### src/rtl/mux_scan_if.sv
// Bundle of the sampling-mux signals between a driver and mux_scan_nx1.
//   master : drives data_in/select/mode/enable, observes the registered results
//   slave  : the mux itself
// Ports (slave view):
//   data_in    in  CHANNELS*WIDTH  packed channels, channel k = data_in[k*WIDTH +: WIDTH]
//   select     in  SEL_W           channel index used in direct mode
//   mode       in  1               0 = direct, 1 = scan
//   enable     in  1               sample request
//   data_out   out WIDTH           registered selected channel
//   chan_out   out SEL_W           index of the channel held in data_out
//   valid_out  out 1               data_out/chan_out updated this cycle
//   sel_err    out 1               direct-mode select out of range this cycle
//   frame_done out 1               pulse alongside the last channel of a scan frame
interface mux_scan_if #(
  parameter int CHANNELS = 16,
  parameter int WIDTH    = 1
);
  localparam int SEL_W = $clog2(CHANNELS);

  logic [CHANNELS*WIDTH-1:0] data_in;
  logic [SEL_W-1:0]          select;
  logic                      mode;
  logic                      enable;
  logic [WIDTH-1:0]          data_out;
  logic [SEL_W-1:0]          chan_out;
  logic                      valid_out;
  logic                      sel_err;
  logic                      frame_done;

  modport master (
    output data_in, select, mode, enable,
    input  data_out, chan_out, valid_out, sel_err, frame_done
  );

  modport slave (
    input  data_in, select, mode, enable,
    output data_out, chan_out, valid_out, sel_err, frame_done
  );
endinterface

### src/rtl/mux_scan_nx1.sv
// N-to-1 sampling multiplexer with a direct (indexed) mode and a scan mode that
// walks channels 0..CHANNELS-1 one per enabled clock.
// Ports:
//   clk  in  rising-edge clock
//   rst  in  asynchronous active-high reset
//   bus  mux_scan_if.slave  data/control inputs and registered outputs
module mux_scan_nx1 #(
  parameter int CHANNELS = 16,
  parameter int WIDTH    = 1
) (
  input  logic      clk,
  input  logic      rst,
  mux_scan_if.slave bus
);
  localparam int SEL_W  = $clog2(CHANNELS);
  localparam int SEL_W1 = SEL_W + 1;
  localparam logic [SEL_W-1:0] LAST_IDX = SEL_W'(CHANNELS - 1);
  // One bit wider than SEL_W so the range check also works when CHANNELS is a power of two.
  localparam logic [SEL_W:0]   CHAN_CNT = SEL_W1'(CHANNELS);

  typedef enum logic [0:0] {
    ST_DIRECT = 1'b0,
    ST_SCAN   = 1'b1
  } state_t;

  state_t           state_r, state_next_s;
  logic [WIDTH-1:0] data_r, data_next_s;
  logic [SEL_W-1:0] chan_r, chan_next_s;
  logic [SEL_W-1:0] scan_idx_r, scan_idx_next_s;
  logic [SEL_W-1:0] scan_pos_s;
  logic             valid_r, valid_next_s;
  logic             sel_err_r, sel_err_next_s;
  logic             frame_done_r, frame_done_next_s;

  // Loop-based mux keeps every part-select in range, even for indices past CHANNELS-1.
  function automatic logic [WIDTH-1:0] pick_channel(
    input logic [CHANNELS*WIDTH-1:0] vec,
    input logic [SEL_W-1:0]          idx
  );
    logic [WIDTH-1:0] ch;
    ch = {WIDTH{1'b0}};
    for (int k = 0; k < CHANNELS; k++) begin
      ch = (SEL_W'(k) == idx) ? vec[k*WIDTH +: WIDTH] : ch;
    end
    return ch;
  endfunction

  // Next-state and next-output decode; the state simply follows the sampled mode.
  always_comb begin
    state_next_s      = bus.mode ? ST_SCAN : ST_DIRECT;
    data_next_s       = data_r;
    chan_next_s       = chan_r;
    scan_idx_next_s   = scan_idx_r;
    valid_next_s      = 1'b0;
    sel_err_next_s    = 1'b0;
    frame_done_next_s = 1'b0;
    // Entering scan from direct starts the frame at channel 0 on this very edge.
    scan_pos_s        = (state_r == ST_SCAN) ? scan_idx_r : {SEL_W{1'b0}};

    case (state_next_s)
      ST_SCAN: begin
        if (bus.enable) begin
          data_next_s  = pick_channel(bus.data_in, scan_pos_s);
          chan_next_s  = scan_pos_s;
          valid_next_s = 1'b1;
          // Explicit wrap so non-power-of-two channel counts never overrun.
          if (scan_pos_s == LAST_IDX) begin
            scan_idx_next_s   = {SEL_W{1'b0}};
            frame_done_next_s = 1'b1;
          end else begin
            scan_idx_next_s = scan_pos_s + 1'b1;
          end
        end else begin
          scan_idx_next_s = scan_pos_s;
        end
      end
      ST_DIRECT: begin
        // Any partial scan frame is abandoned on leaving scan mode.
        scan_idx_next_s = {SEL_W{1'b0}};
        if (bus.enable) begin
          if ({1'b0, bus.select} < CHAN_CNT) begin
            data_next_s  = pick_channel(bus.data_in, bus.select);
            chan_next_s  = bus.select;
            valid_next_s = 1'b1;
          end else begin
            sel_err_next_s = 1'b1;
          end
        end else begin
          valid_next_s = 1'b0;
        end
      end
      default: begin
        state_next_s    = ST_DIRECT;
        scan_idx_next_s = {SEL_W{1'b0}};
      end
    endcase
  end

  // State and output registers with asynchronous reset.
  always_ff @(posedge clk or posedge rst) begin
    if (rst) begin
      state_r      <= ST_DIRECT;
      data_r       <= {WIDTH{1'b0}};
      chan_r       <= {SEL_W{1'b0}};
      scan_idx_r   <= {SEL_W{1'b0}};
      valid_r      <= 1'b0;
      sel_err_r    <= 1'b0;
      frame_done_r <= 1'b0;
    end else begin
      state_r      <= state_next_s;
      data_r       <= data_next_s;
      chan_r       <= chan_next_s;
      scan_idx_r   <= scan_idx_next_s;
      valid_r      <= valid_next_s;
      sel_err_r    <= sel_err_next_s;
      frame_done_r <= frame_done_next_s;
    end
  end

  assign bus.data_out   = data_r;
  assign bus.chan_out   = chan_r;
  assign bus.valid_out  = valid_r;
  assign bus.sel_err    = sel_err_r;
  assign bus.frame_done = frame_done_r;
endmodule

### src/flat_wrapper.sv
// flat-port wrapper written by rule: the top's interface ports become plain ports
module mux_scan_nx1_flat 
#(
  parameter int CHANNELS = 16,
  parameter int WIDTH    = 1
)
  (clk, rst, bus_data_in, bus_select, bus_mode, bus_enable, bus_data_out, bus_chan_out, bus_valid_out, bus_sel_err, bus_frame_done);
  mux_scan_if #(.CHANNELS(CHANNELS), .WIDTH(WIDTH)) bus_i ();
  input  logic clk;
  input  logic rst;
  input wire logic [$bits(bus_i.data_in)-1:0] bus_data_in;
  input wire logic [$bits(bus_i.select)-1:0] bus_select;
  input wire logic [$bits(bus_i.mode)-1:0] bus_mode;
  input wire logic [$bits(bus_i.enable)-1:0] bus_enable;
  output wire logic [$bits(bus_i.data_out)-1:0] bus_data_out;
  output wire logic [$bits(bus_i.chan_out)-1:0] bus_chan_out;
  output wire logic [$bits(bus_i.valid_out)-1:0] bus_valid_out;
  output wire logic [$bits(bus_i.sel_err)-1:0] bus_sel_err;
  output wire logic [$bits(bus_i.frame_done)-1:0] bus_frame_done;
  assign bus_i.data_in = bus_data_in;
  assign bus_i.select = bus_select;
  assign bus_i.mode = bus_mode;
  assign bus_i.enable = bus_enable;
  assign bus_data_out = bus_i.data_out;
  assign bus_chan_out = bus_i.chan_out;
  assign bus_valid_out = bus_i.valid_out;
  assign bus_sel_err = bus_i.sel_err;
  assign bus_frame_done = bus_i.frame_done;
  mux_scan_nx1 #(.CHANNELS(CHANNELS), .WIDTH(WIDTH)) u_core (.clk(clk), .rst(rst), .bus(bus_i));
endmodule
### config.mk
export PLATFORM = asap7
export DESIGN_NAME = mux_scan_nx1_flat
export DESIGN_NICKNAME = d
export VERILOG_FILES = /design/src/rtl/mux_scan_if.sv /design/src/rtl/mux_scan_nx1.sv /design/src/flat_wrapper.sv
export SDC_FILE = /design/constraint.sdc
export NUM_CORES = 1
export LEC_CHECK = 0
export CORE_ASPECT_RATIO = 1.2
export CORE_MARGIN = 1
export CORE_UTILIZATION = 41
export CORNER = TC
export DETAILED_ROUTE_END_ITERATION = 12
export DONT_BUFFER_PORTS = 1
export SLEW_MARGIN = 20
export SYNTH_ARGS = -nofsm -noshare
export SYNTH_HDL_FRONTEND = slang
export SYNTH_SLANG_ARGS = --single-unit
### constraint.sdc
# times in ps, capacitances in fF
create_clock -name clk -period 265 [get_ports clk]
set_clock_uncertainty 20 [all_clocks]
set_input_delay 0 -clock clk [delete_from_list [all_inputs] [get_ports clk]]
set_output_delay 0 -clock clk [all_outputs]
set_load 2 [all_outputs]
# After elaboration in Yosys (flattened, before gate mapping)
# Index checks and enable logic that the tools add are counted.
[totals]
input_bits = 24
elab_cells = 91
register_bits = 12
output_inout_bits = 8
[classes]
n_eq_ne = 33
n_addsub = 1
n_reduce_logical = 3
n_bitwise = 1
mux = 47
[op_table]
columns = ["op", "n"]
rows = [
  ["== test 4 bit, first input constant", 16],
  ["2-to-1 mux 1 bit", 39],
  ["== test 3 x 4 -> 1 bit, first input constant", 8],
  ["2-to-1 mux 4 bit", 5],
  ["== test 2 x 4 -> 1 bit, first input constant", 4],
  ["one-hot mux 4 bit (2 select lines)", 2],
  ["== test 1 x 4 -> 1 bit, first input constant", 2],
  ["zero test 4 bit", 2],
  ["adder 4 x 1 -> 4 bit, second input constant", 1],
  ["== test 4 bit, second input constant", 1],
  ["inequality test 2 bit, second input constant", 2],
  ["one-hot mux 1 bit (2 select lines)", 1],
  ["AND reduction 2 bit", 1],
  ["NOT 1 bit", 1],
]

# Logic depth before layout (Yosys ltp)
# Gate-level depths: netlist of run 1.
[depth]
ltp_word = 20
depth_mapped = 7
depth_no_buf = 6

# Worst setup path after synthesis of run 1
# OpenSTA, ideal clock, no wires.
[synth_timing]
path_type = "register to register"
start = "register u_core.state_r"
end = "register u_core.data_r, in the netlist u_core.bus.data_out"
arrival_time_ps = 218.1
n_path_buf = 1
setup_slack_ps = -1.4
required_ps = 216.7
synth_period_minus_slack_ps = 266.4
setup_time_ps = 28.3
stages_incl_launch_ff = 8
path_cell_list = "DFFASRHQNx1 > BUFx4f > NOR2x1 > AO22x1 > AO32x1 > AOI22x1 > AOI221x1 > OAI22x1"
[synth_between]
elab_chain_cells = 20
elab_cells_between_ends = 35
cone_classes = "eq/ne (15); mux (19); reduce/logical (1)"
[synth_rtl]
columns = ["item", "line", "source"]
rows = [
  ["start, declared", "mux_scan_nx1.sv:26", "state_t state_r, state_next_s;"],
  ["start signal, assigned", "mux_scan_nx1.sv:110", "state_r <= state_next_s;"],
  ["2-to-1 mux 4 bit *", "mux_scan_nx1.sv:58", "scan_pos_s = (state_r == ST_SCAN) ? scan_idx_r : {SEL_W{1'b0}};"],
  ["zero test 4 bit", "mux_scan_nx1.sv:43", "ch = (SEL_W'(k) == idx) ? vec[k*WIDTH +: WIDTH] : ch;"],
  ["2-to-1 mux 1 bit (15 in series)", "mux_scan_nx1.sv:43", ""],
  ["2-to-1 mux 1 bit *", "mux_scan_nx1.sv:43", ""],
  ["2-to-1 mux 1 bit *", "mux_scan_nx1.sv:62", "if (bus.enable) begin"],
  ["one-hot mux 1 bit (2 select lines) *", "mux_scan_nx1.sv:60", "case (state_next_s)"],
  ["end signal, assigned", "mux_scan_nx1.sv:103", "data_r <= {WIDTH{1'b0}};"],
  ["end signal, assigned", "mux_scan_nx1.sv:111", "data_r <= data_next_s;"],
  ["end, declared", "mux_scan_nx1.sv:27", "logic [WIDTH-1:0] data_r, data_next_s;"],
]
# Every way passes the cells marked *; elsewhere a longest branch is shown, timed or not. The select of a mux whose other input is x is not followed.
# A chain may end at the register's enable or synchronous reset.

# Final worst setup path of run 1
[layout_timing]
start = "register u_core.scan_idx_r[1]"
end = "register u_core.chan_r[1], in the netlist u_core.bus.chan_out[1]"
[layout_between]
elab_chain_cells = 3
[layout_rtl]
columns = ["item", "line", "source"]
rows = [
  ["start, declared", "mux_scan_nx1.sv:29", "logic [SEL_W-1:0] scan_idx_r, scan_idx_next_s;"],
  ["start signal, assigned", "mux_scan_nx1.sv:105", "scan_idx_r <= {SEL_W{1'b0}};"],
  ["start signal, assigned", "mux_scan_nx1.sv:113", "scan_idx_r <= scan_idx_next_s;"],
  ["2-to-1 mux 4 bit", "mux_scan_nx1.sv:58", ""],
  ["2-to-1 mux 4 bit", "mux_scan_nx1.sv:62", ""],
  ["one-hot mux 4 bit (2 select lines)", "mux_scan_nx1.sv:60", ""],
  ["end signal, assigned", "mux_scan_nx1.sv:104", "chan_r <= {SEL_W{1'b0}};"],
  ["end signal, assigned", "mux_scan_nx1.sv:112", "chan_r <= chan_next_s;"],
  ["end, declared", "mux_scan_nx1.sv:28", "logic [SEL_W-1:0] chan_r, chan_next_s;"],
]
# Every way passes these cells. The select of a mux whose other input is x is not followed.

==> flow_metrics.py, run 1 <==
metrics = {
    "route": {
        "drc": 0,
        "vias": 1250,
        "antenna_left": 0,
        "wl_per_cell_um": 1.48,
        "dr.pass1.iters": 2,
        "viasPerCell": 5.71,
        "routed_wl_um": 324,
        "first_iter_violations": 8,
    },
    "grt": {
        "overflow": 0,
        "grt_start_max_net_pins": 14,
        "grt_pass1_wl_um": 539,
        "grt_pass1_vias": 1211,
        "track_usage_pct": 6.59,
    },
    "critical_path": {
        "critical_path_class": "reg2reg",
        "r2r-start": "u_core.scan_idx_r[1]",
        "worst-r2r-cell-count": 7,
        "reg2reg_to": "u_core.bus.chan_out[1]",
        "endpoint_kind": "flip-flop",
        "crit_fanout": 5,
        "cp.arrival_ps": 259,
        "worstPathRequired_ps": 267,
        "rrSetupSlack_ps": 8,
        "critPathLaunchType": "flip-flop",
    },
    "timing": {
        "setup_viol": 0,
        "rsz0062_at_grt": "no",
        "layout_min_cycle_time_ps": 257,
        "finalCritPeriodShare_pct": 96.8,
        "slew_headroom_pct": 83.4,
        "fmax_mhz": 3900,
        "drv_slew": 0,
        "tightest_slew_ps": 53.3,
        "hold_viol": 0,
        "tns_ps": 0,
    },
    "logic_synthesis": {
        "synth_cells": 127,
        "ys_types": 30,
        "ys.flop_type": "DFFASRHQNx1",
        "netlist_area_um2": 14.5,
        "yosysSeqAreaShare_pct": 31.5,
        "postSynthRegisterBits": 12,
        "async_flop_share_pct": 100,
        "yosysWarnings": 1,
        "avgSynthCellArea_um2": 0.114,
    },
    "clock_tree": {
        "cts_tree": "done",
        "h-tree-depth": 1,
        "ctsRootBufferMaster": "BUFx2",
        "clk_latency_ps": 40,
        "clk_pin_slew_ps": 21,
        "clock_sinks": 12,
        "clock_path_buffers": 2,
        "cts_buffers": 3,
    },
    "layout": {
        "filler_cell_count": 195,
        "layout_common_cells": "BUFx2 (35), INVx1 (27), NAND2x1 (15), OA211x2 (14)",
        "final_cells": 219,
        "fin_nets": 199,
        "layout_commonest_cell": "BUFx2",
        "final-seq-area_um2": 4.55,
        "multi_input_area_um2": 7.89,
        "antenna_cells": 0,
        "drive_above_1_share_pct": 42.2,
        "final_core_util_pct": 57.1,
        "syn2layout_area_growth_pct": 31.1,
    },
    "run_status": {
        "run_status": "finished clean",
    },
    "die": {
        "boundaryPins": 32,
        "coreArea_um2": 33.2,
        "dieArea_um2": 63.1,
        "fp-row-count": 23,
        "dieHeight_um": 8.51,
        "die_w_um": 7.42,
        "initial_core_util_pct": 43.6,
    },
    "worst_hold_path": {
        "hold_path_class": "in2reg",
        "min_to": "u_core.bus.data_out",
        "worstHoldPathCells": 6,
        "hp-start": "bus_data_in[0]",
    },
    "place": {
        "placedCellCount": 182,
        "hpwl_um": 254,
        "gp_congestion": 0.503,
        "numPortBuffers": 0,
    },
    "power": {
        "power_w": 0.000115,
        "power_density_nw_per_um2": 6040,
        "ir_worst_vdd_mv": 3.40,
        "leakage_nw": 13.2,
    },
    "run": {
        "maxCapViolCount": 0,
    },
}
-- area by class of cell --
type	instances	share of cell area [%]
sequential	12	24.0
multi-input combinational	76	41.6
tap	46	7.08
timing repair buffer	40	16.3
clock buffer	3	1.15
tie	13	3.00
inverter	29	6.85
-- how the worst max path moves through the flow --
stage,startpoint,slack [ps],to
after floorplan,u_core.scan_idx_r[0],3,u_core.bus.data_out
after global placement,u_core.scan_idx_r[0],11,u_core.bus.data_out
after detailed placement,u_core.state_r,8,u_core.bus.data_out
after CTS,u_core.scan_idx_r[1],8,u_core.bus.chan_out[1]
after global routing,u_core.scan_idx_r[1],2,u_core.bus.chan_out[1]
final,u_core.scan_idx_r[1],8,u_core.bus.chan_out[1]
-- report_power, final --
group          internal, W  switching, W  total (W)
Clock            0.0000117     0.0000164  0.0000281
Combinational    0.0000222     0.0000202  0.0000424
Sequential       0.0000417    0.00000241  0.0000441
Total            0.0000756     0.0000390   0.000115
-- layer usage --
| metal | vias up | global-route usage (%) | share of wire (%) | wire length, um |
|---|---|---|---|---|
| M1 | 497 | - | - | - |
| M2 | 656 | 12.8 | 33 | 108 |
| M3 | 76 | 14.0 | 48 | 157 |
| M4 | 21 | 2.17 | 12 | 38 |
| M5 | 0 | 3.15 | 6.2 | 20 |
| M6 | 0 | 0 | 0 | 0 |
| M7 | - | 0 | 0 | 0 |
-- critical path, cell delays in order (launching register included) --
cell         delay (ps)
DFFASRHQNx1          73
BUFx3                32
NOR2x1               15
BUFx3                24
NAND2x1               8
OA211x2              34
BUFx2                21
AOI21x1              11
-- registers in the layout (all words and copies together), names as in the netlist --
register / cells
u_core.bus.frame_done: 1
u_core.bus.chan_out: 4
u_core.state_r: 1
u_core.scan_idx_r: 4
u_core.bus.valid_out: 1
u_core.bus.data_out: 1
-- synth_stat cells (3+ instances only) --
cell | n | area [um2]
DFFASRHQNx1 | 12 | 4.55
NOR2x1 | 5 | 0.437
AO21x1 | 7 | 0.612
OA211x2 | 14 | 1.63
NAND2x1 | 15 | 1.31
BUFx2 | 5 | 0.365
OA21x2 | 3 | 0.306
AND2x2 | 6 | 0.525
AO32x1 | 3 | 0.350
INVx1 | 28 | 1.22
AOI21x1 | 3 | 0.350
OR3x1 | 7 | 0.612
-- kinds of logic (layout without fill, tap and decap cells) --
kind of cell	after synthesis	count (layout)	share of synthesized area, %
flops	12	12	31.5
other cells	2	13	0.605
compound gates	36	36	28.6
xor+xnor	2	2	2.22
buf+inv	37	72	13.8
simple gates	38	38	23.3
-- through the flow --
step | setup slack, ps | hold slack (ps) | instance area (um2)
3_3_place_gp | 11.0 | -29.8 | 16.2
3_5_place_dp | 8.27 | -29.9 | 16.2
2_1_floorplan | 3.43 | -30.4 | 15.1
5_1_grt | 1.50 | 4.19 | 19.0
4_1_cts | 8.21 | 0.579 | 18.7
6_report | 8.40 | 3.75 | 19.0
-- timing repair --
item | 4_1_cts | 5_1_grt
hold buffers | 31 | 1
endpoints found under the hold margin | 24 | 1
setup buffers | 0 | 2
resized for setup | 0 | 0
setup endpoints to repair | 0 | 1
(Power assumes the default switching activity.)
==> inputs of run 2 (changes only) <==
- CORE_ASPECT_RATIO: 1.2 -> 0.75
==> run 2 against run 1 <==
Against the previous run:
- maximum frequency fell by 0.73%
- die area grew 0.26%
- hold slack got worse by 2.0 ps
- register-to-register slack got worse by 2 ps
- worst setup slack got worse by 1.9 ps
- critical endpoint is now u_core.bus.data_out
- sequential power hardly changed
- sequential cell count unchanged
- design area is 1.8% higher
- power grew 14%
- largest power group unchanged
- routed wire length up 5.6%
- critical path type unchanged
- critical path depth fell by 1
==> flow_metrics.py, run 2 (synthesized netlist as in run 1, its figures left out) <==
metrics = {
    "timing": {
        "setup_viol": 0,
        "tightest_slew_ps": 60.1,
        "rsz0062_at_grt": "no",
        "worst_slack_ps": 6.50,
        "hold_viol": 0,
        "drv_slew": 0,
        "layout_min_cycle_time_ps": 259,
        "fmax_mhz": 3870,
        "finalCritPeriodShare_pct": 97.5,
        "slew_headroom_pct": 81.2,
    },
    "layout": {
        "syn2layout_area_growth_pct": 33.4,
        "drive_above_1_share_pct": 43.8,
        "layout_common_cells": "BUFx2 (36), INVx1 (27), NAND2x1 (15), OA211x2 (14)",
        "antenna_cells": 0,
        "multi_input_area_um2": 7.89,
        "filler_cell_count": 212,
        "layout_commonest_cell": "BUFx2",
        "fin_nets": 203,
        "final-seq-area_um2": 4.55,
    },
    "critical_path": {
        "endpoint_kind": "flip-flop",
        "worst-r2r-cell-count": 6,
        "crit_path_start": "u_core.state_r",
        "crit_family": "compound AO/OA/AOI/OAI gates",
        "path_depth": 6,
        "reg2reg_to": "u_core.bus.data_out",
        "critical_path_class": "reg2reg",
        "crit_path_max_incr_delay_ps": 81,
        "cp.arrival_ps": 261,
        "rrSetupSlack_ps": 6,
        "worstPathRequired_ps": 268,
        "crit_fanout": 6,
        "r2r-start": "u_core.state_r",
        "crit_end": "u_core.bus.data_out",
        "cp_slowest_cell": "DFFASRHQNx1",
        "critPathLaunchType": "flip-flop",
        "crit_buf_inv": 1,
        "cp_cell_sequence": "BUFx3 > NOR2x1 > AO32x1 > AOI22x1 > AOI221x1 > OAI22x1",
    },
    "clock_tree": {
        "clock_sinks": 12,
        "clk_pin_slew_ps": 24,
        "clk_latency_ps": 42,
        "cts_tree": "done",
        "cts_buffers": 3,
        "ctsRootBufferMaster": "BUFx2",
        "clock_path_buffers": 2,
        "h-tree-depth": 1,
        "postCtsResizedCells": 0,
    },
    "grt": {
        "overflow": 0,
        "grt_start_max_net_pins": 13,
        "track_usage_pct": 6.85,
        "grt_pass1_wl_um": 550,
        "grt_pass1_vias": 1268,
    },
    "worst_hold_path": {
        "hold_path_class": "in2reg",
    },
    "route": {
        "antenna_left": 0,
        "routed_wl_um": 342,
        "drc": 0,
        "vias": 1300,
        "first_iter_violations": 28,
        "viasPerCell": 6.07,
        "wl_per_cell_um": 1.60,
        "dr.pass1.iters": 2,
    },
    "place": {
        "numPortBuffers": 0,
        "hpwl_um": 256,
        "place_ws_ps": -2.32,
        "gp_congestion": 0.516,
    },
    "run_status": {
        "run_status": "finished clean",
    },
    "power": {
        "power_w": 0.000131,
        "power_density_nw_per_um2": 6780,
        "leakage_nw": 14.1,
        "ir_worst_vdd_mv": 2.31,
    },
    "die": {
        "die_w_um": 8.86,
        "coreArea_um2": 33.1,
        "fp-row-count": 18,
        "dieHeight_um": 7.14,
        "boundaryPins": 32,
        "initial_core_util_pct": 43.7,
        "dieArea_um2": 63.3,
    },
    "run": {
        "maxCapViolCount": 0,
    },
}
==> run 2: changes by cell type in the layout (fill, tap and decap cells not counted), sizes merged <==
cell  delta
BUF      +5
==> run 2: area by class of cell <==
type / count / area share [%]
Clock buffer: 4 / 2.04
Tap cell: 36 / 5.44
Inverter: 29 / 6.73
Multi-Input combinational cell: 76 / 40.9
Timing Repair Buffer: 44 / 18.4
Tie cell: 13 / 2.95
Sequential cell: 12 / 23.6
==> run 2: timing repair <==
item | 4_1_cts | 5_1_grt
hold buffers | 32 | 1
endpoints found under the hold margin | 24 | 1
pin swaps | 0 | 0
endpoints found under the setup margin | 1 | 1
setup buffers | 1 | 2
==> run 2: worst min path at each step <==
| stage | from | to | slack (ps) | cells past startpoint |
|---|---|---|---|---|
| after CTS | bus_select[3] | u_core.bus.data_out | 0.5 | 5 |
| after global placement | bus_enable | u_core.bus.valid_out | -30 | 0 |
| after detailed placement | bus_enable | u_core.bus.valid_out | -30 | 0 |
| after global routing | bus_data_in[0] | u_core.bus.data_out | 1 | 6 |
| final | bus_enable | u_core.bus.valid_out | 2 | 4 |
| after floorplan | bus_enable | u_core.bus.valid_out | -30 | 0 |
==> run 2: metrics by stage <==
step	setup TNS [ps]	cell area, um2	util [%]	hold slack (ps)	instances
2_1_floorplan	0	15.1	-	-30.4	138
3_3_place_gp	0	16.2	49.1	-30.0	174
3_5_place_dp	-2.32	16.2	49.1	-29.9	174
4_1_cts	0	19.0	57.6	0.545	211
5_1_grt	0	19.3	58.3	1.44	214
6_report	0	19.3	58.3	1.73	214
==> run 2: report_power, final <==
| part | leakage [nW] | internal [W] | switching (W) | total [W] |
|---|---|---|---|---|
| Combinational | 11.7 | 0.0000236 | 0.0000205 | 0.0000441 |
| Clock | 0.443 | 0.0000242 | 0.0000184 | 0.0000425 |
| Sequential | 1.97 | 0.0000416 | 0.00000262 | 0.0000442 |
==> run 2: worst reg2reg max path: stages, from the launching register on <==
cell	delay, ps
DFFASRHQNx1	81
BUFx3	35
NOR2x1	17
AO32x1	33
AOI22x1	16
AOI221x1	21
OAI22x1	17
==> run 2: per-layer routing <==
layer	share of wire (%)	global-route usage [%]	wire length, um
M3	45	13.1	155
M7	0	0	0
M5	6.1	2.81	21
M6	0	0	0
M4	12	3.15	42
M2	36	14.6	123
